$ cat src/rtl/alu_seq.sv
`default_nettype none
// +--------------------------------------------------------------------------+
// | alu_seq: ARM DP sequencer over the combinational alu; owns NZCV.         |
// | Optional ADC/SBC/RSC support when ALU_SEQ_CARRY_OPS_EN is defined. r1.0  |
// +--------------------------------------------------------------------------+
module alu_seq #(
   parameter int BITS = 32
) (
   input  logic            clk,
   input  logic            rst_n,
   input  logic            req_valid,
   output logic            req_ready,
   input  logic [3:0]      req_opcode,
   input  logic            req_s,
   input  logic [BITS-1:0] req_a,
   input  logic [BITS-1:0] req_b,
   output logic [BITS-1:0] alu_a,
   output logic [BITS-1:0] alu_b,
   output logic [3:0]      alu_control,
   input  logic [BITS-1:0] alu_c,
   input  logic            alu_ovfl,
   output logic            rsp_valid,
   input  logic            rsp_ready,
   output logic [BITS-1:0] rsp_result,
   output logic            rsp_wb,
   output logic [3:0]      flags
);

   localparam int M = BITS - 1;

   localparam logic [3:0] OP_AND = 4'h0, OP_EOR = 4'h1, OP_SUB = 4'h2, OP_RSB = 4'h3,
                          OP_ADD = 4'h4, OP_ADC = 4'h5, OP_SBC = 4'h6, OP_RSC = 4'h7,
                          OP_TST = 4'h8, OP_TEQ = 4'h9, OP_CMP = 4'hA, OP_CMN = 4'hB,
                          OP_ORR = 4'hC, OP_MOV = 4'hD, OP_BIC = 4'hE, OP_MVN = 4'hF;

   localparam logic [3:0] ALU_ADDS = 4'b0000, ALU_SUBS = 4'b0001,
                          ALU_ADDU = 4'b0010, ALU_SUBU = 4'b0011,
                          ALU_AND  = 4'b0100, ALU_OR   = 4'b0101,
                          ALU_XOR  = 4'b0110, ALU_NOR  = 4'b0111;

`ifdef ALU_SEQ_CARRY_OPS_EN
   localparam bit CARRY_EN = 1'b1;
`else
   localparam bit CARRY_EN = 1'b0;
`endif

   typedef enum logic [1:0] {
      IDLE  = 2'd0,
      PASS1 = 2'd1,
      PASS2 = 2'd2,
      RESP  = 2'd3
   } state_t;

   state_t          state_q, state_d;
   logic [3:0]      op_q, op_d;
   logic            s_q, s_d;
   logic [BITS-1:0] a_q, a_d, b_q, b_d;
   logic            cin_q, cin_d;
   logic [BITS-1:0] t_q, t_d;
   logic            o1_q, o1_d;
   logic [BITS-1:0] alu_a_q, alu_a_d, alu_b_q, alu_b_d;
   logic [3:0]      alu_ctl_q, alu_ctl_d;
   logic [BITS-1:0] result_q, result_d;
   logic            wb_q, wb_d;
   logic [3:0]      flags_q, flags_d;

   // Without the carry feature, carry ops collapse onto their plain siblings.
   function automatic logic [3:0] eff_op(input logic [3:0] op);
`ifdef ALU_SEQ_CARRY_OPS_EN
      return op;
`else
      case (op)
         OP_ADC:  return OP_ADD;
         OP_SBC:  return OP_SUB;
         OP_RSC:  return OP_RSB;
         default: return op;
      endcase
`endif
   endfunction

   function automatic logic is_cmp(input logic [3:0] op);
      return (op == OP_TST) || (op == OP_TEQ) || (op == OP_CMP) || (op == OP_CMN);
   endfunction

   function automatic logic is_add(input logic [3:0] op);
      return (op == OP_ADD) || (op == OP_CMN);
   endfunction

   function automatic logic is_sub(input logic [3:0] op);
      return (op == OP_SUB) || (op == OP_CMP) || (op == OP_RSB);
   endfunction

   function automatic logic is_carry(input logic [3:0] op);
      return CARRY_EN && ((op == OP_ADC) || (op == OP_SBC) || (op == OP_RSC));
   endfunction

   logic [3:0]      w_acc_op;
   logic            w_two_pass;
   logic            w_wr_flags;
   logic [BITS-1:0] w_res;
   logic            w_c, w_v;

   assign w_acc_op   = eff_op(req_opcode);
   assign w_wr_flags = s_q || is_cmp(op_q);
   assign w_two_pass = is_carry(op_q) ||
                       ((is_add(op_q) || is_sub(op_q)) && (s_q || is_cmp(op_q)));

   always_comb begin
      state_d   = state_q;
      op_d      = op_q;
      s_d       = s_q;
      a_d       = a_q;
      b_d       = b_q;
      cin_d     = cin_q;
      t_d       = t_q;
      o1_d      = o1_q;
      alu_a_d   = alu_a_q;
      alu_b_d   = alu_b_q;
      alu_ctl_d = alu_ctl_q;
      result_d  = result_q;
      wb_d      = wb_q;
      flags_d   = flags_q;
      w_res     = is_carry(op_q) ? alu_c : t_q;
      w_c       = flags_q[1];
      w_v       = flags_q[0];

      case (state_q)
         IDLE: begin
            if (req_valid) begin
               op_d    = w_acc_op;
               s_d     = req_s;
               a_d     = req_a;
               b_d     = req_b;
               cin_d   = flags_q[1];
               alu_a_d = req_a;
               alu_b_d = req_b;
               case (w_acc_op)
                  OP_AND, OP_TST: alu_ctl_d = ALU_AND;
                  OP_EOR, OP_TEQ: alu_ctl_d = ALU_XOR;
                  OP_ORR:         alu_ctl_d = ALU_OR;
                  OP_BIC: begin
                     alu_ctl_d = ALU_AND;
                     alu_b_d   = ~req_b;
                  end
                  OP_MOV: begin
                     alu_ctl_d = ALU_OR;
                     alu_a_d   = '0;
                  end
                  OP_MVN: begin
                     alu_ctl_d = ALU_NOR;
                     alu_a_d   = req_b;
                  end
                  OP_ADD, OP_CMN: alu_ctl_d = ALU_ADDS;
                  OP_SUB, OP_CMP: alu_ctl_d = ALU_SUBS;
                  OP_RSB: begin
                     alu_ctl_d = ALU_SUBS;
                     alu_a_d   = req_b;
                     alu_b_d   = req_a;
                  end
                  OP_ADC:         alu_ctl_d = ALU_ADDU;
                  OP_SBC:         alu_ctl_d = ALU_SUBU;
                  OP_RSC: begin
                     alu_ctl_d = ALU_SUBU;
                     alu_a_d   = req_b;
                     alu_b_d   = req_a;
                  end
                  default:        alu_ctl_d = ALU_AND;
               endcase
               state_d = PASS1;
            end
         end

         PASS1: begin
            t_d  = alu_c;
            o1_d = alu_ovfl;
            if (w_two_pass) begin
               state_d = PASS2;
               if (is_carry(op_q)) begin
                  // Second carry pass folds the latched carry-in into t.
                  alu_a_d    = alu_c;
                  alu_b_d    = '0;
                  alu_b_d[0] = (op_q == OP_ADC) ? cin_q : ~cin_q;
               end else begin
                  alu_ctl_d = is_add(op_q) ? ALU_ADDU : ALU_SUBU;
               end
            end else begin
               state_d  = RESP;
               result_d = alu_c;
               wb_d     = !is_cmp(op_q);
               if (w_wr_flags)
                  flags_d = {alu_c[M], (alu_c == '0), flags_q[1:0]};
            end
         end

         PASS2: begin
            if (is_add(op_q)) begin
               w_c = alu_ovfl;
               w_v = o1_q;
            end else if (is_sub(op_q)) begin
               w_c = ~alu_ovfl;
               w_v = o1_q;
            end else if (op_q == OP_ADC) begin
               w_c = o1_q | alu_ovfl;
               w_v = (a_q[M] == b_q[M]) && (alu_c[M] != a_q[M]);
            end else if (op_q == OP_SBC) begin
               w_c = ~(o1_q | alu_ovfl);
               w_v = (a_q[M] != b_q[M]) && (alu_c[M] != a_q[M]);
            end else begin
               w_c = ~(o1_q | alu_ovfl);
               w_v = (b_q[M] != a_q[M]) && (alu_c[M] != b_q[M]);
            end
            state_d  = RESP;
            result_d = w_res;
            wb_d     = !is_cmp(op_q);
            if (w_wr_flags)
               flags_d = {w_res[M], (w_res == '0), w_c, w_v};
         end

         RESP: begin
            if (rsp_ready)
               state_d = IDLE;
         end

         default: state_d = IDLE;
      endcase
   end

   always_ff @(posedge clk or negedge rst_n) begin
      if (!rst_n) begin
         state_q   <= IDLE;
         op_q      <= 4'h0;
         s_q       <= 1'b0;
         a_q       <= '0;
         b_q       <= '0;
         cin_q     <= 1'b0;
         t_q       <= '0;
         o1_q      <= 1'b0;
         alu_a_q   <= '0;
         alu_b_q   <= '0;
         alu_ctl_q <= 4'h0;
         result_q  <= '0;
         wb_q      <= 1'b0;
         flags_q   <= 4'h0;
      end else begin
         state_q   <= state_d;
         op_q      <= op_d;
         s_q       <= s_d;
         a_q       <= a_d;
         b_q       <= b_d;
         cin_q     <= cin_d;
         t_q       <= t_d;
         o1_q      <= o1_d;
         alu_a_q   <= alu_a_d;
         alu_b_q   <= alu_b_d;
         alu_ctl_q <= alu_ctl_d;
         result_q  <= result_d;
         wb_q      <= wb_d;
         flags_q   <= flags_d;
      end
   end

   assign req_ready   = (state_q == IDLE);
   assign rsp_valid   = (state_q == RESP);
   assign rsp_result  = result_q;
   assign rsp_wb      = wb_q;
   assign flags       = flags_q;
   assign alu_a       = alu_a_q;
   assign alu_b       = alu_b_q;
   assign alu_control = alu_ctl_q;

endmodule
`default_nettype wire

$ cat config.mk
export PLATFORM = ihp-sg13g2
export DESIGN_NAME = alu_seq
export DESIGN_NICKNAME = d
export VERILOG_FILES = /design/src/rtl/alu_seq.sv
export SDC_FILE = /design/constraint.sdc
export NUM_CORES = 1
export LEC_CHECK = 0
export BUFFER_PORTS_ARGS = -buffer_cell sg13g2_buf_2
export CAP_MARGIN = 10
export CORE_MARGIN = 22
export CORE_UTILIZATION = 58
export CTS_CLUSTER_DIAMETER = 100
export DETAILED_ROUTE_END_ITERATION = 10
export PLACE_DENSITY = 0.95
export SLEW_MARGIN = 20
export SYNTH_ARGS = -nofsm -noshare
export SYNTH_HDL_FRONTEND = slang
export SYNTH_SLANG_ARGS = --single-unit
export TNS_END_PERCENT = 100
$ cat constraint.sdc
create_clock -name clk -period 2.2 [get_ports clk]
set_input_delay 0.11 -clock clk [delete_from_list [all_inputs] [get_ports clk]]
set_output_delay 0.11 -clock clk [all_outputs]
set_load 0.02 [all_outputs]
==> results of run 1 <==
kinds of logic (layout without fill, tap and decap cells):
| kind of cell | count (synthesis) | after routing |
|---|---|---|
| DFF | 146 | 146 |
| other | 1 | 1 |
| and+or+nand+nor | 172 | 172 |
| xor gates and xnor gates | 2 | 2 |
| muxes | 107 | 107 |
| buffers and inverters | 69 | 471 |
| AOI/OAI and AO/OA | 160 | 160 |
through the flow:
stage                util  power (uW)
finish              0.818       13300
global route        0.818       13800
CTS                 0.818       13000
detailed placement  0.674        9690
global placement    0.674        9460
floorplan               -        8520
timing repair:
item	4_1_cts	5_1_grt
hold buffers	98	0
setup endpoints to repair	0	0
endpoints found under the hold margin	81	0
resized for setup	0	0
metal layers:
metal,share of wire,vias to the layer above,track usage
Metal4,0.13,29,0.0369
Metal2,0.49,3710,0.387
Metal1,-,3307,-
Metal5,0.0020,-,0
Metal3,0.38,666,0.193
cell type report:
| class | instances | area share |
|---|---|---|
| clock buffers | 49 | 0.0830 |
| clock inverters | 14 | 0.00421 |
| inverters | 12 | 0.00381 |
| multi-input cells | 441 | 0.284 |
| flip-flops and latches | 146 | 0.395 |
| tie cells | 1 | 0.000401 |
| repair buffers | 396 | 0.229 |
cell usage after synthesis (3+ instances only):
library cell and count:
nand2_1 75, nor4_1 17, buf_2 17, nor2b_1 5, a22oi_1 37, mux2_2 27, o21ai_1 84, buf_4 5
nor2_1 39, inv_1 10, a21oi_1 4, nand3_1 5, nand2b_1 7, nand3b_1 3, buf_16 4, and2_1 4
buf_1 23, nand4_1 6, mux2_1 80, dfrbpq_1 146, a221oi_1 34, nor3_1 5, buf_8 8
layout by cell type (no fill, tap or decap), types with 2 or more instances in the layout:
master         instances
inv_2                  2
nor2b_1                5
nor2b_2                2
o21ai_1               84
buf_2                215
nand4_1                6
nand2b_1               7
and2_1                 4
or4_1                  2
nor2_1                39
nor4_1                17
buf_8                 33
mux2_1                80
nand3b_1               3
a221oi_1              34
mux2_2                27
nand3_1                5
buf_1                 83
a22oi_1               37
dlygate4sd3_1         98
nand2_1               75
inv_1                 24
buf_16                16
a21oi_1                4
dfrbpq_1             146
nor3_1                 5
worst max-delay path: stages:
cell and delay (ns):
dlygate4sd3_1 0.37, buf_2 0.13, nand2_1 0.09, a21oi_1 0.42
buf_1 0.26, a22oi_1 0.12, dlygate4sd3_1 0.40, o21ai_1 0.16
report_power, final:
| part | total (uW) | internal (uW) | switching (uW) |
|---|---|---|---|
| Clock | 3190 | 2170 | 1020 |
| Combinational | 3990 | 1860 | 2130 |
| Sequential | 6160 | 5450 | 706 |
how the worst max path moves through the flow:
stage,start,to,slack [ns],depth (start not counted)
2_1_floorplan,op_q[2],rsp_result[0],0.99,8
3_3_place_gp,op_q[2],rsp_result[13],0.76,6
3_5_place_dp,op_q[2],rsp_result[23],0.64,6
4_1_cts,req_opcode[2],alu_a[11],0.52,10
5_1_grt,req_opcode[1],alu_a[0],0.25,8
6_report,req_opcode[1],alu_a[21],0.36,8
flip-flops by register name, indices dropped and copies added (netlist names), 2 cells and up:
name and flops:
alu_a 32, t_q 32, alu_b 32, alu_control 3
op_q 4, state_q 2, flags 4, rsp_result 32
==> results.cfg, run 1 <==
[min_path]
worstHoldEndpoint = alu_b[29]
min-delay-path-class = in -> reg
hp-start = req_b[29]
holdPathStages = 3

[cells_and_area]
antennaDiodeCount = 0
finalNonFillerCells = 1059
multi_input_area_sq_um = 5150
stdcell_area_sq_um = 18100
nFillCells = 652
drive_above_1_share = 0.280
nets = 1153
seq_area_sq_um = 7150
area.growth.synth_to_final_pct = 37.8

[route]
drc = 0
wl_metal4_mm = 5.42
wl_mm = 42.6
first_iter_violations = 997
vias = 7712
avgViaCountPerCell = 7.28
wirelength_metal2_mm = 20.8
dr.pass1.iters = 5
ant_nets = 0
route.metal3.wl_mm = 16.4
wire_per_inst_microns = 40.3

[power]
leakage_uw = 0.461
power_density_nw_per_um2 = 737
vdd_drop_max_v = 0.0108

[synth]
synth_comb_area_leader = multiplexers
synth.net_count = 763
synthTopCellsByArea = dfrbpq_1 54%, mux2_1 11%, o21ai_1 5.8%
syn_avg_cell_area_sq_um = 20.0
synth_cells = 657
synth_simple_gate_area_share = 0.109
synthesis.area_sq_um = 13100
yosys.area.top_type = dfrbpq_1
yosysWarnings = 1
synth_compound_area_frac = 0.130
synth.area.mux_share = 0.151
yosysTopAreaCellShare = 0.544
synth_xor_xnor_area_share = 0.00221
synth_cell_type_count = 32
synthFlopType = dfrbpq_1
ys_seq_elements = 146
seq_area_frac_synth = 0.544

[setup_path]
r2r_slack_ns = 0.49
start_kind = input port
cp.arrival_ns = 2.06
timing.rr.start = state_q[1]
critPathCaptureType = flop
r2r_end = alu_b[19]
path_max_fanout = 8
cp.required_ns = 2.41
rr_worst_depth = 7
path_class = in -> reg

[clock_network]
cts_buffers = 49
cts_tree = built
cts_setup_buffers = 0
cts_max_path_buffers = 3
clk_latency_ns = 0.38
h-tree-depth = 5
cts_root_buffer = buf_8
cts.sinks = 146
cts.clk_slew.worst_paths_ns = 0.03

[placement]
post-place-ws_ns = 0.641
dp_cells = 898
gp_congestion = 0.636
portBuffers = 211
dp_hpwl_mm = 25.6
postPlaceCellArea_sq_um = 14900

[global_route]
track_usage = 0.147
first_global_vias = 7446
gr-total-overflow = 0
grt_start_max_net_pins = 17
grt_pass1_wl_mm = 61.9
antenna_found_initial = 0

[sta]
setup_ws_ns = 0.355
fin_crit_sh = 0.838
slew_headroom = 0.795
hold_viol_final = 0
tns_ns = 0
drv_fanout = 1
whs_ns = 0.0206
drv_slew = 0
setup_viol = 0
fmax_mhz = 542
skew_ns = 0.0142
worst_slew_pin_slew_ns = 0.514
rsz0062_at_grt = no
post-route-min-period_ns = 1.84

[floorplanning]
fp.dieW_microns = 195
ioPinCount = 213
die_y_microns = 195
n_tap_cell = 0
std_cell_rows = 39
start_util = 0.594
core_area_sq_um = 22100
dieArea_sq_um = 37800

[outcome]
status = complete, but fails checks
violations = fanout limit

[job]
cap_violations = 0
No activity file was read; power rests on OpenSTA's default activity.
==> run 2, diff against run 1 <==
Settings changed: CORE_UTILIZATION 58 to 48, PLACE_DENSITY 0.95 to 0.88.
Clock period 2.2 ns to 1.56 ns, I/O delays scaled along.
==> run 2 against run 1 <==
Compared with the run above:
- the run still ends with fanout limit unresolved
- design area grew 4.2%
- final cell count rose by 4.9%
- core utilization fell by 11 points
- via count rose by 0.36%
- sequential cell count is the same
- hold slack improved by 0.00065 ns
- combinational power grew 42%
- clock power up 40%
- sequential share of layout area decreased by 1.6 points
- register-to-register slack lost 0.36 ns
- total power grew 41%
- die area grew 16%
- largest cell class unchanged
- highest routed layer unchanged
==> results.cfg, run 2 (same netlist as run 1, synthesis figures left out) <==
[sta]
worst_slew_pin_slew_ns = 0.262
whs_ns = 0.0213
fin_crit_sh = 0.986
drv_slew = 0
drv_fanout = 1
setup_viol = 0
slew_headroom = 0.896
post-route-min-period_ns = 1.54
hold_viol_final = 0
skew_ns = 0.0126
rsz0062_at_grt = yes
setup_ws_ns = 0.0222
fmax_mhz = 650

[route]
drc = 0
wl_metal4_mm = 4.72
avgViaCountPerCell = 6.97
ant_nets = 0
wl_mm = 42.1
wire_per_inst_microns = 37.9
highest_layer = Metal5
route.metal3.wl_mm = 16.8
dr.pass1.iters = 5
wirelength_metal2_mm = 20.5
first_iter_violations = 774
vias = 7740

[clock_network]
cts_tree = built
clk_latency_ns = 0.37
cts_max_path_buffers = 3
cts.clk_slew.worst_paths_ns = 0.03
h-tree-depth = 5
cts_root_buffer = buf_8
cts.sinks = 146
cts_setup_buffers = 0
cts_buffers = 49

[placement]
portBuffers = 211
dp_hpwl_mm = 23.9
post-place-ws_ns = 0.0875
dp_cells = 914
gp_congestion = 0.607

[setup_path]
path_max_fanout = 8
critPathCaptureType = flop
path_class = in -> reg
start_kind = input port
cp_num_buf_inv = 5
crit_chain = dlygate4sd3_1 -> buf_2 -> nand2_1 -> nor2_2 -> buf_2 -> buf_1 -> a221oi_1 -> dlygate4sd3_1 -> o21ai_1
critPathTopFamily = buffers and inverters
critPathSlowestCell = dlygate4sd3_1
cp.required_ns = 1.78
cpPeakStageDelay_ns = 0.42
rr_worst_depth = 6
cp_num_cells = 9
cp.arrival_ns = 1.76

[global_route]
antenna_found_initial = 0
gr-total-overflow = 0
grt_start_max_net_pins = 17
grt_pass1_wl_mm = 61.3
track_usage = 0.125
first_global_vias = 7580

[cells_and_area]
layout_common_cells = 231 x buf_2, 145 x dfrbpq_1, 134 x dlygate4sd3_1
finalNonFillerCells = 1111
area.growth.synth_to_final_pct = 43.6
drive_above_1_share = 0.286
nets = 1205
final_common_cell = buf_2
antennaDiodeCount = 0

[floorplanning]
die_y_microns = 209
start_util = 0.490
core_area_sq_um = 26800
dieArea_sq_um = 43900
n_tap_cell = 0
std_cell_rows = 43
fp.dieW_microns = 209
ioPinCount = 213

[power]
vdd_drop_max_v = 0.0149
leakage_uw = 0.704
power_density_nw_per_um2 = 994

[min_path]
holdPathStages = 3
min-delay-path-class = in -> reg

[outcome]
status = complete, but fails checks
violations = fanout limit

[job]
cap_violations = 0
run 2: worst paths after layout:
path                               start             to  slack, ns
max                        req_opcode[0]      alu_b[22]       0.02
min                             req_b[3]       alu_b[3]       0.02
max reg2reg                      op_q[1]  rsp_result[5]       0.13
min reg2reg                     alu_a[6]       alu_a[6]       0.28
max in group asynchronous          rst_n      alu_a[19]       0.55
min in group asynchronous          rst_n       flags[3]       0.39
run 2: through the flow:
stage,utilization,total power [uW],TNS [ns],cell area [sq um]
detailed placement,0.562,13600,0,15100
global placement,0.562,13400,0,15100
floorplan,-,12000,0,13100
global route,0.704,19400,-0.0178,18900
CTS,0.703,18300,0,18900
finish,0.704,18800,0,18900
run 2: power breakdown:
group          switching [uW]  internal (uW)
registers                 939           7690
logic                    2940           2720
clock network            1410           3070
total                    5290          13500
run 2: repair_timing:
item	in CTS	in global routing
hold buffers	134	0
gates resized for setup	0	9
endpoints found under the setup margin	0	39
endpoints found under the hold margin	115	0
run 2: layout make-up:
cell class / instances / area (sq um)
sequential: 146 / 7150
timing repair buffer: 448 / 4920
fill: 1039 / 7960
clock buffer: 49 / 1500
inverter: 12 / 68.9
multi-input combinational: 441 / 5160
clock inverter: 14 / 76.2
tie: 1 / 7.26
run 2: tightest hold or removal path, cell delays in order:
cell,delay [ns]
buf_2,0.07
a221oi_1,0.09
o21ai_1,0.09
run 2: routing by layer:
layer / vias to the layer above / GRT usage
Metal5: - / 0
Metal2: 3727 / 0.320
Metal1: 3414 / -
Metal4: 20 / 0.0277
Metal3: 579 / 0.172
